==> config.mk <==
export PLATFORM = ihp-sg13g2
export DESIGN_NAME = serial_add_arb
export DESIGN_NICKNAME = d
export VERILOG_FILES = /design/src/rtl/serial_add_arb.sv
export SDC_FILE = /design/constraint.sdc
export NUM_CORES = 1
export LEC_CHECK = 0
export ABC_AREA = 1
export BUFFER_PORTS_ARGS = -buffer_cell sg13g2_buf_2
export CORE_UTILIZATION = 50
export DETAILED_ROUTE_END_ITERATION = 7
export GPL_ROUTABILITY_DRIVEN = 0
export PLACE_DENSITY = 0.74
export RECOVER_POWER = 50
export SETUP_SLACK_MARGIN = 0.5
export SLEW_MARGIN = 15
export SYNTH_ARGS = -nofsm -noshare
export SYNTH_HDL_FRONTEND = slang
export SYNTH_SLANG_ARGS = --single-unit
==> constraint.sdc <==
create_clock -name clk -period 0.8 [get_ports clk]
set_input_delay 0.04 -clock clk [delete_from_list [all_inputs] [get_ports clk]]
set_output_delay 0.04 -clock clk [all_outputs]
set_load 0.03 [all_outputs]
==> src/rtl/serial_add_arb.sv <==
// Round-robin arbiter that time-shares one bit-serial full adder (two half
// adders plus a carry flop) between two requesters, LSB-first over WIDTH cycles.
module serial_add_arb #(
   parameter int WIDTH = 8
) (
   input  logic             clk,
   input  logic             rst,
   input  logic             req0,
   input  logic [WIDTH-1:0] a0,
   input  logic [WIDTH-1:0] b0,
   input  logic             req1,
   input  logic [WIDTH-1:0] a1,
   input  logic [WIDTH-1:0] b1,
   output logic             ack0,
   output logic             ack1,
   output logic             done,
   output logic             busy,
   output logic             gnt_id,
   output logic [WIDTH-1:0] sum,
   output logic             cout
);

   localparam int CW = (WIDTH > 1) ? $clog2(WIDTH) : 1;

   typedef enum logic [1:0] {
      S_IDLE = 2'd0,
      S_RUN  = 2'd1,
      S_DONE = 2'd2
   } state_e;

   state_e           state_q, state_d;
   logic [WIDTH-1:0] a_sh_q, a_sh_d;
   logic [WIDTH-1:0] b_sh_q, b_sh_d;
   logic [WIDTH-1:0] acc_q, acc_d;
   logic [WIDTH-1:0] sum_q, sum_d;
   logic [CW-1:0]    cnt_q, cnt_d;
   logic             c_q, c_d;
   logic             cout_q, cout_d;
   logic             gnt_id_q, gnt_id_d;
   logic             last_gnt_q, last_gnt_d;
   logic             ack0_q, ack0_d;
   logic             ack1_q, ack1_d;
   logic             done_q, done_d;
   logic             busy_q, busy_d;

   logic [1:0]       ha1_s, ha2_s;
   logic             c_next_s, win_s;
   logic [WIDTH-1:0] s_msb_s, acc_next_s;

   // Returns {carry, sum} of a single half-adder cell.
   function automatic logic [1:0] half_add(input logic x, input logic y);
      return {x & y, x ^ y};
   endfunction

   // Next-state, datapath and registered-output computation.
   always_comb begin
      state_d    = state_q;
      a_sh_d     = a_sh_q;
      b_sh_d     = b_sh_q;
      acc_d      = acc_q;
      sum_d      = sum_q;
      cnt_d      = cnt_q;
      c_d        = c_q;
      cout_d     = cout_q;
      gnt_id_d   = gnt_id_q;
      last_gnt_d = last_gnt_q;
      ack0_d     = 1'b0;
      ack1_d     = 1'b0;
      done_d     = 1'b0;
      busy_d     = busy_q;

      ha1_s    = half_add(a_sh_q[0], b_sh_q[0]);
      ha2_s    = half_add(ha1_s[0], c_q);
      c_next_s = ha1_s[1] | ha2_s[1];
      s_msb_s  = '0;
      s_msb_s[WIDTH-1] = ha2_s[0];
      acc_next_s = (acc_q >> 1'b1) | s_msb_s;

      // On a tie the pointer hands the grant to whoever was not served last.
      if (req0 && req1) begin
         win_s = ~last_gnt_q;
      end else begin
         win_s = ~req0;
      end

      case (state_q)
         S_IDLE: begin
            if (req0 || req1) begin
               state_d    = S_RUN;
               a_sh_d     = win_s ? a1 : a0;
               b_sh_d     = win_s ? b1 : b0;
               acc_d      = '0;
               c_d        = 1'b0;
               cnt_d      = '0;
               gnt_id_d   = win_s;
               last_gnt_d = win_s;
               busy_d     = 1'b1;
            end else begin
               state_d = S_IDLE;
               busy_d  = 1'b0;
            end
         end
         S_RUN: begin
            a_sh_d = a_sh_q >> 1'b1;
            b_sh_d = b_sh_q >> 1'b1;
            acc_d  = acc_next_s;
            c_d    = c_next_s;
            if (cnt_q == CW'(WIDTH - 1)) begin
               state_d = S_DONE;
               sum_d   = acc_next_s;
               cout_d  = c_next_s;
               ack0_d  = ~gnt_id_q;
               ack1_d  = gnt_id_q;
               done_d  = 1'b1;
            end else begin
               cnt_d = cnt_q + CW'(1);
            end
         end
         S_DONE: begin
            state_d = S_IDLE;
            busy_d  = 1'b0;
         end
         default: begin
            state_d = S_IDLE;
            busy_d  = 1'b0;
         end
      endcase
   end

   // State and output registers with synchronous reset.
   always_ff @(posedge clk) begin
      if (rst) begin
         state_q    <= S_IDLE;
         a_sh_q     <= '0;
         b_sh_q     <= '0;
         acc_q      <= '0;
         sum_q      <= '0;
         cnt_q      <= '0;
         c_q        <= 1'b0;
         cout_q     <= 1'b0;
         gnt_id_q   <= 1'b0;
         last_gnt_q <= 1'b1;
         ack0_q     <= 1'b0;
         ack1_q     <= 1'b0;
         done_q     <= 1'b0;
         busy_q     <= 1'b0;
      end else begin
         state_q    <= state_d;
         a_sh_q     <= a_sh_d;
         b_sh_q     <= b_sh_d;
         acc_q      <= acc_d;
         sum_q      <= sum_d;
         cnt_q      <= cnt_d;
         c_q        <= c_d;
         cout_q     <= cout_d;
         gnt_id_q   <= gnt_id_d;
         last_gnt_q <= last_gnt_d;
         ack0_q     <= ack0_d;
         ack1_q     <= ack1_d;
         done_q     <= done_d;
         busy_q     <= busy_d;
      end
   end

   assign ack0   = ack0_q;
   assign ack1   = ack1_q;
   assign done   = done_q;
   assign busy   = busy_q;
   assign gnt_id = gnt_id_q;
   assign sum    = sum_q;
   assign cout   = cout_q;

endmodule

==> results of run 1 <==
-- cell usage after synthesis, drive strengths merged --
library cell	number	area (um2)
dfrbpq	44	2156
nand3	42	381.0
a21oi	38	475.4
inv	31	170.6
nand2	21	177.8
nand2b	18	163.3
nor2	16	134.3
nor2b	16	148.8
buf	15	185.1
o21ai	9	81.65
a22oi	6	65.09
nand3b	2	25.40
nor3	2	25.40
tiehi	1	7.258
-- final timing paths --
kind	from	to
hold reg to reg	cnt_q[2]	cnt_q[2]
setup reg to reg	state_q[0]	sum[3]
hold / removal	b1[5]	b_sh_q[5]
setup / recovery	state_q[0]	sum[3]
-- sequential cells by signal (all words and copies together) (netlist names) --
| name | cells |
|---|---|
| a_sh_q | 8 |
| b_sh_q | 8 |
| sum | 8 |
| acc_q | 7 |
| cnt_q | 3 |
| state_q | 2 |
| ack0 | 1 |
| ack1 | 1 |
| busy | 1 |
| c_q | 1 |
| cout | 1 |
| done | 1 |
| gnt_id | 1 |
| last_gnt_q | 1 |
-- worst register-to-register path, stage by stage (launching register included) --
cell and delay [ps]:
dfrbpq_2 200, inv_2 30, nor2_2 130, nand3_1 120
buf_4 120, buf_2 90, o21ai_1 90
-- cell type report --
type,count,share of cell area [%]
clock buffers,12,2.556
inverters,31,3.225
clock inverters,4,0.3651
multi-input cells,170,29.57
tie cells,44,5.354
repair buffers,106,22.36
flip-flops and latches,44,36.57
-- logic make-up after synthesis --
family	after synthesis	synth area share, %
AO/OA/AOI/OAI	53	14.82
buffers and inverters	46	8.474
flip-flops	44	51.36
other	1	0.1729
AND/OR/NAND/NOR	117	25.16
-- routing by layer --
| metal | GRT usage, % | up-vias |
|---|---|---|
| Metal1 | - | 1148 |
| Metal3 | 10.61 | 23 |
| Metal5 | 0 | - |
| Metal2 | 19.86 | 868 |
| Metal4 | 0 | 0 |
-- timing repair --
item	CTS	global route
setup buffers	13	7
pin swaps	26	5
resized for setup	68	15
setup endpoints to repair	58	58
-- power by group --
part           internal [uW]  switching, uW  total [uW]
combinational            322            303         625
sequential              3090           38.8        3130
clock                    470            502         972
total                   3880            844        4720
-- through the flow --
step           util, %  hold WS [ps]  instances
2_1_floorplan        -         179.5        304
3_3_place_gp     65.47         276.8        375
3_5_place_dp     65.47         273.6        375
4_1_cts          73.80         56.07        404
5_1_grt          75.22         39.18        411
6_report         75.22         67.47        411
==> out/results.txt, run 1 <==
status: finished with violations
failing checks: negative setup slack
vias in the first global route: 2144
Power Total: 4724 uW
Tapcell Cnt: 0
R2R setup slack: -100 ps
max-fanout violation count: 0
post-route minimum period: 900.6 ps
RSZ-0062 raised after global routing: true
vias per cell: 4.961
Final Max Tran Viols: 0
maximum clock skew at final layout: 6.352 ps
Syn Area/Cell: 16.08 um2
CTS sink cnt: 44
Routed WL: 8.158 mm
Cell Area, Placed: 5191 um2
Relative slew margins: 89.75%
yosys warns: 1
achievable clock frequency: 1110 MHz
pre-CTS setup slack: -97.93 ps
number of fill cells: 369
DR pass1 iterations: 5
Mapped Cells: 261
Worst Reg-to-Reg Cells: 6
Nets: 442
Die Y: 126.6 um
PortBufs: 49
Setup violations, final: 42
DR WL/cell: 19.85 um
# DRC: 0
detailed-placement wirelength estimate: 5.873 mm
Core ar.: 7929 um2
Max-Cap Viols: 0
Inserted Clock Buffers: 9
H-tree levels: 3
Vias: 2039
Post-CTS Hold Buffers: 0
VDD IR-drop max: 0.01606 V
total grt overflow: 0
Post-Syn Area: 4197 um2
CP delay by family, top: simple AND/OR/NAND/NOR gates
final hold vios: 0
CP max FO: 4
critical path launch point type: flip-flop
most frequent cells in the layout: buf_2 (45), tiehi (44), nand3_1 (42)
Clk Latency, worst-skew pair: 230 ps
post-route ant nets: 0
final setup margin: -100.6 ps
crit path cell chain: inv_2, nor2_2, nand3_1, buf_4, buf_2, o21ai_1
Worst Path Required: 900 ps
fraction of layout cells with a size suffix above 1: 39.90%
Seq cells post-synth: 44
Longest Clk Path Bufs: 2
n_diodes: 0
register area: 2181 um2
WP buf/inv: 3
number of DRC markers in iteration 0: 66
All-Layer GR Usage: 7.333%
hold depth: 4
class of the most critical setup path: flip-flop to flip-flop
element type at the critical path end: flip-flop
HP Class: primary input to flip-flop
effective utilization at floorplan: 52.93%
cell row count: 23
slowest stage delay, CP: 200 ps
Slew @ Worst Pin: 257.1 ps
Clk pin slew, worst setup/hold paths: 50 ps
antenna violations before repair: 0
Arrival @ worst endpoint: 1000 ps
Yosys cell types: 23
largest net degree at the start of global routing: 9
die width: 126.6 um
register area share after synthesis: 51.36%
crit path max-delay cell type: dfrbpq_2
Final Instance Area: 5964 um2
leading cell type in the layout, fill and taps excluded: buf_2
P_leak: 0.1671 uW
Final TNS setup: -2699 ps
highest routed layer: Metal4
Metal2 wire length: 4.811 mm
first-pass GRT wire length: 12.94 mm
Pwr Density: 792.1 nW/um2
die footprint: 16030 um2
Final period util: 112.6%
CTS tree: built
routed wl Metal3: 3.185 mm
synth-to-layout area growth: 42.11%
Top-Level Pins: 50
WL Metal4: 162 um
Crit. path cell count: 6
Multi-input gate area: 1764 um2
Root Driver: buf_4
Power figures use the tool's default switching activity.
==> inputs of run 2 (changes only) <==
--- a/config.mk
+++ b/config.mk
@@ -10,7 +10,7 @@
 export CORE_UTILIZATION = 50
 export DETAILED_ROUTE_END_ITERATION = 7
 export GPL_ROUTABILITY_DRIVEN = 0
-export PLACE_DENSITY = 0.74
+export PLACE_DENSITY = 0.75
 export RECOVER_POWER = 50
 export SETUP_SLACK_MARGIN = 0.5
 export SLEW_MARGIN = 15
==> run 2 against run 1 <==
The flow still finishes with violations (negative setup slack). Count of clock-buffer cells in the layout is the same. Worst setup slack is essentially flat. Final cell count fell by 1.9%. Worst hold slack worse by 15 ps. Register-to-register slack is essentially flat. Combinational power decreased by 8.3%. Clock power is 0.5% higher.
==> out/results.txt, run 2 (synthesized netlist as in run 1, its figures left out) <==
synth-to-layout area growth: 38.35%
final hold vios: 0
# DRC: 0
Top-Level Pins: 50
post-route ant nets: 0
achievable clock frequency: 1111 MHz
pre-CTS setup slack: -70.84 ps
Final period util: 112.5%
Worst Reg-to-Reg Cells: 7
Routed WL: 7.843 mm
Nets: 434
sequential share of power: 66.8%
Die Y: 126.6 um
CP Launch Point: state_q[0]
Core ar.: 7929 um2
cell row count: 23
antenna violations before repair: 0
Clk pin slew, worst setup/hold paths: 40 ps
slowest stage delay, CP: 200 ps
fraction of layout cells with a size suffix above 1: 39.21%
Slew @ Worst Pin: 265.0 ps
die width: 126.6 um
total grt overflow: 0
failing checks: negative setup slack
Final Max Tran Viols: 0
Relative slew margins: 89.43%
Final Instance Area: 5806 um2
All-Layer GR Usage: 7.044%
effective utilization at floorplan: 52.93%
Vias: 1955
sw power: 837.4 uW
detailed-placement wirelength estimate: 5.867 mm
max-fanout violation count: 0
status: finished with violations
Tapcell Cnt: 0
critical path launch point type: flip-flop
P_leak: 0.1745 uW
CP max FO: 6
post-route minimum period: 900.3 ps
die footprint: 16030 um2
CP Capture Point: sum[4]
number of fill cells: 364
Root Driver: buf_4
class of the most critical setup path: flip-flop to flip-flop
most frequent cells in the layout: buf_2 (45), tiehi (44), nand3_1 (42)
Pwr Density: 805.5 nW/um2
Longest Clk Path Bufs: 2
Cell Int Power: 3839 uW
final setup margin: -100.3 ps
Final Non-Filler Cells: 403
n_diodes: 0
crit path cell chain: inv_2, nor2_2, buf_2, nand2_2, buf_4, nand3_1, o21ai_1
VDD IR-drop max: 0.01533 V
DR WL/cell: 19.46 um
element type at the critical path end: flip-flop
first-pass GRT wire length: 12.48 mm
Clk Latency, worst-skew pair: 230 ps
leading cell type in the layout, fill and taps excluded: buf_2
placed cells: 372
Reg2Reg Launch Point: state_q[0]
Inserted Clock Buffers: 9
DR pass1 iterations: 4
Worst Path Required: 910 ps
PortBufs: 49
HP Class: primary input to flip-flop
Arrival @ worst endpoint: 1010 ps
CTS sink cnt: 44
vias per cell: 4.851
largest net degree at the start of global routing: 9
maximum clock skew at final layout: 6.023 ps
CTS tree: built
Max-Cap Viols: 0
switching part of the total power: 17.91%
Cell Area, Placed: 5198 um2
RSZ-0062 raised after global routing: true
number of DRC markers in iteration 0: 62
fin util: 73.23%
H-tree levels: 3
clock share of power: 20.9%
Setup violations, final: 39
combinational share of power: 12.3%
crit path max-delay cell type: dfrbpq_2
R2R setup slack: -100 ps
vias in the first global route: 2069
Critical R2R Capture: sum[4]
-- run 2: cell count changes in the layout (fill, tap and decap cells not counted), sizes merged --
cell  before  now
buf      118  110
-- run 2: worst min path at each step --
stage | endpoint | slack (ps) | startpoint | cells after the start
after floorplan | done | 180 | rst | 3
after global placement | ack0 | 270 | gnt_id | 1
after detailed placement | last_gnt_q | 270 | rst | 3
after CTS | last_gnt_q | 30 | rst | 3
after global routing | last_gnt_q | 40 | rst | 3
final | last_gnt_q | 50 | rst | 3
-- run 2: critical path, delay by kind of cell (launching register included) --
kind                   cells  cell delay [ps]
AND/OR/NAND/NOR            3              260
flip-flops                 1              200
buffers and inverters      3              260
AO/OA/AOI/OAI              1               60
-- run 2: cell type report --
cell class	instances	area, um2	area share (%)
inverter	31	183.3	3.156
sequential	44	2172	37.41
timing repair buffer	98	1170	20.16
clock buffer	12	152.4	2.625
clock inverter	4	21.77	0.3750
tie	44	319.3	5.500
multi-input combinational	170	1787	30.78
-- run 2: stage by stage --
stage	hold slack, ps	total power (uW)	TNS [ps]
floorplan	179.5	3513	0
global placement	269.5	3662	-266.1
detailed placement	269.5	3673	-1151
CTS	29.82	4663	-1186
global route	42.43	4859	-4580
finish	52.38	4677	-2427
-- run 2: power groups by stage --
stage | registers (uW) | logic [uW] | clock network [uW]
finish | 3130 | 573 | 977
global placement | 3160 | 504 | 0
floorplan | 3160 | 354 | 0
global route | 3130 | 630 | 1100
detailed placement | 3160 | 512 | 0
CTS | 3130 | 545 | 992
-- run 2: routing by layer --
layer	track usage (%)	vias to the layer above	routed length, um
Metal5	0	-	0
Metal2	19.29	814	4696
Metal4	0	0	52
Metal1	-	1135	-
Metal3	10.03	6	3093
-- run 2: repair_timing --
action	in CTS	in global routing
setup endpoints to repair	58	58
hold buffers	0	0
pin swaps	9	6
setup buffers	12	3
cloned	0	0
resized for setup	50	15
==> inputs of run 3 (changes only) <==
--- a/config.mk
+++ b/config.mk
@@ -10,10 +10,9 @@
 export CORE_UTILIZATION = 50
 export DETAILED_ROUTE_END_ITERATION = 7
 export GPL_ROUTABILITY_DRIVEN = 0
-export PLACE_DENSITY = 0.75
+export PLACE_DENSITY = 0.72
 export RECOVER_POWER = 50
 export SETUP_SLACK_MARGIN = 0.5
-export SLEW_MARGIN = 15
 export SYNTH_ARGS = -nofsm -noshare
 export SYNTH_HDL_FRONTEND = slang
 export SYNTH_SLANG_ARGS = --single-unit
==> constraint.sdc (replaced) <==
create_clock -name clk -period 1.15 [get_ports clk]
set_input_delay 0.0575 -clock clk [delete_from_list [all_inputs] [get_ports clk]]
set_output_delay 0.0575 -clock clk [all_outputs]
set_load 0.03 [all_outputs]
==> run 3 against run 2 <==
The run now ends clean. Cell area increased by 0.66%. Count of clock-buffer cells in the layout did not move. Worst setup slack gained 270 ps. Critical path type unchanged. Critical endpoint is now cnt_q[1].
==> out/results.txt, run 3 (synthesized netlist as in run 1, its figures left out) <==
clock share of power: 20.6%
# DRC: 0
first-pass GRT wire length: 12.93 mm
CP max FO: 5
element type at the critical path end: flip-flop
die width: 126.6 um
slowest stage delay, CP: 200 ps
Pwr Density: 568.1 nW/um2
R2R setup slack: 170 ps
routed wl Metal3: 3.297 mm
Clk pin slew, worst setup/hold paths: 50 ps
antenna violations before repair: 0
VDD IR-drop max: 0.005280 V
Core ar.: 7929 um2
Die Y: 126.6 um
Metal2 wire length: 4.958 mm
Tapcell Cnt: 0
Slew @ Worst Pin: 249.7 ps
P_leak: 0.1721 uW
Critical R2R Capture: cnt_q[1]
highest routed layer: Metal4
RSZ-0062 raised after global routing: true
Clk Latency, worst-skew pair: 230 ps
final hold vios: 0
maximum clock skew at final layout: 8.710 ps
max-fanout violation count: 0
CTS tree: built
post-route minimum period: 979.0 ps
CP delay by family, top: buffers and inverters
post-route ant nets: 0
combinational share of power: 13.9%
Max-Cap Viols: 0
effective utilization at floorplan: 52.93%
final setup margin: 171.0 ps
most frequent cells in the layout: tiehi (44), buf_1 (44), nand3_1 (42)
All-Layer GR Usage: 7.217%
cell row count: 23
Cell Int Power: 2713 uW
Relative slew margins: 90.04%
Worst Path Required: 1260 ps
Top-Level Pins: 50
vias in the first global route: 2168
detailed-placement wirelength estimate: 5.869 mm
status: finished, final reports clean
hold endpoint: a_sh_q[5]
Nets: 438
Longest Clk Path Bufs: 2
sw power: 606.6 uW
hold depth: 4
pre-CTS setup slack: 144.3 ps
Routed WL: 8.395 mm
critical path launch point type: flip-flop
Worst Reg-to-Reg Cells: 7
largest net degree at the start of global routing: 9
fraction of layout cells with a size suffix above 1: 35.38%
Final Instance Area: 5844 um2
PortBufs: 49
Root Driver: buf_4
vias per cell: 5.007
crit path cell chain: inv_2, nor2_2, buf_1, buf_8, o21ai_1, nand2b_1, a21oi_1
achievable clock frequency: 1021 MHz
WL Metal4: 139 um
n_diodes: 0
DR WL/cell: 20.63 um
synth-to-layout area growth: 39.26%
number of DRC markers in iteration 0: 94
DR pass1 iterations: 4
switching part of the total power: 18.27%
Final TNS setup: 0 ps
HP Class: primary input to flip-flop
CTS sink cnt: 44
sequential share of power: 65.5%
Cell Area, Placed: 5022 um2
die footprint: 16030 um2
H-tree levels: 3
Arrival @ worst endpoint: 1090 ps
crit path max-delay cell type: dfrbpq_1
Setup violations, final: 0
Inserted Clock Buffers: 9
Final Max Tran Viols: 0
total grt overflow: 0
WP buf/inv: 3
hold path start: a1[5]
class of the most critical setup path: flip-flop to flip-flop
Vias: 2038
Final period util: 85.13%
Reg2Reg Launch Point: state_q[0]
fin util: 73.71%
## run 3: cell types whose count changed in the layout (fill, tap and decap cells not counted), moves of 4 or more
cell     change
nand2_1      +5
nand2_2      -5
buf_4        -6
buf_1       +15
buf_2        -4
nor2b_1      -5
buf_8        -6
nor2b_2      +5
buf_16       +4
## run 3: worst max-delay path by stage
stage | startpoint | to | cells after the start
detailed placement | state_q[0] | sum[2] | 7
global route | state_q[0] | cnt_q[1] | 7
global placement | cnt_q[1] | cout | 7
CTS | state_q[0] | sum[3] | 6
finish | state_q[0] | cnt_q[1] | 7
floorplan | last_gnt_q | a_sh_q[1] | 7
## run 3: power by group through the flow
stage | clock (uW) | combinational [uW] | sequential (uW)
finish | 684 | 460 | 2180
global route | 757 | 501 | 2180
CTS | 699 | 393 | 2170
detailed placement | 0 | 327 | 2200
global placement | 0 | 322 | 2200
floorplan | 0 | 246 | 2200
## run 3: metal layers
metal / up-vias / GRT usage, %
Metal5: - / 0
Metal4: 0 / 0
Metal3: 34 / 10.77
Metal2: 869 / 19.12
Metal1: 1135 / -
## run 3: repair_timing
item                                    in CTS  in global routing
gates resized for setup                     43                 33
setup buffers                               17                 11
pin swaps                                   14                 15
hold buffers                                 1                  0
endpoints found under the setup margin      45                 48
endpoints found under the hold margin        2                  0
## run 3: cell type report
cell class / count / area [um2]
Sequential cell: 44 / 2166
Fill cell: 354 / 2085
Multi-Input combinational cell: 170 / 1798
Timing Repair Buffer: 102 / 1212
Tie cell: 44 / 319.3
Inverter: 31 / 174.2
Clock buffer: 12 / 152.4
Clock inverter: 4 / 21.77
## run 3: through the flow
stage          power [uW]  hold slack, ps  std cells
2_1_floorplan        2444           197.0        304
3_3_place_gp         2521           209.6        362
3_5_place_dp         2527           210.0        362
4_1_cts              3267           79.63        396
5_1_grt              3437           60.37        407
6_report             3320           80.40        407
## run 3: worst min-delay path, cell delays in order
cell      delay (ps)
buf_2             60
nand2b_1          70
nand3_1           50
a21oi_2           50
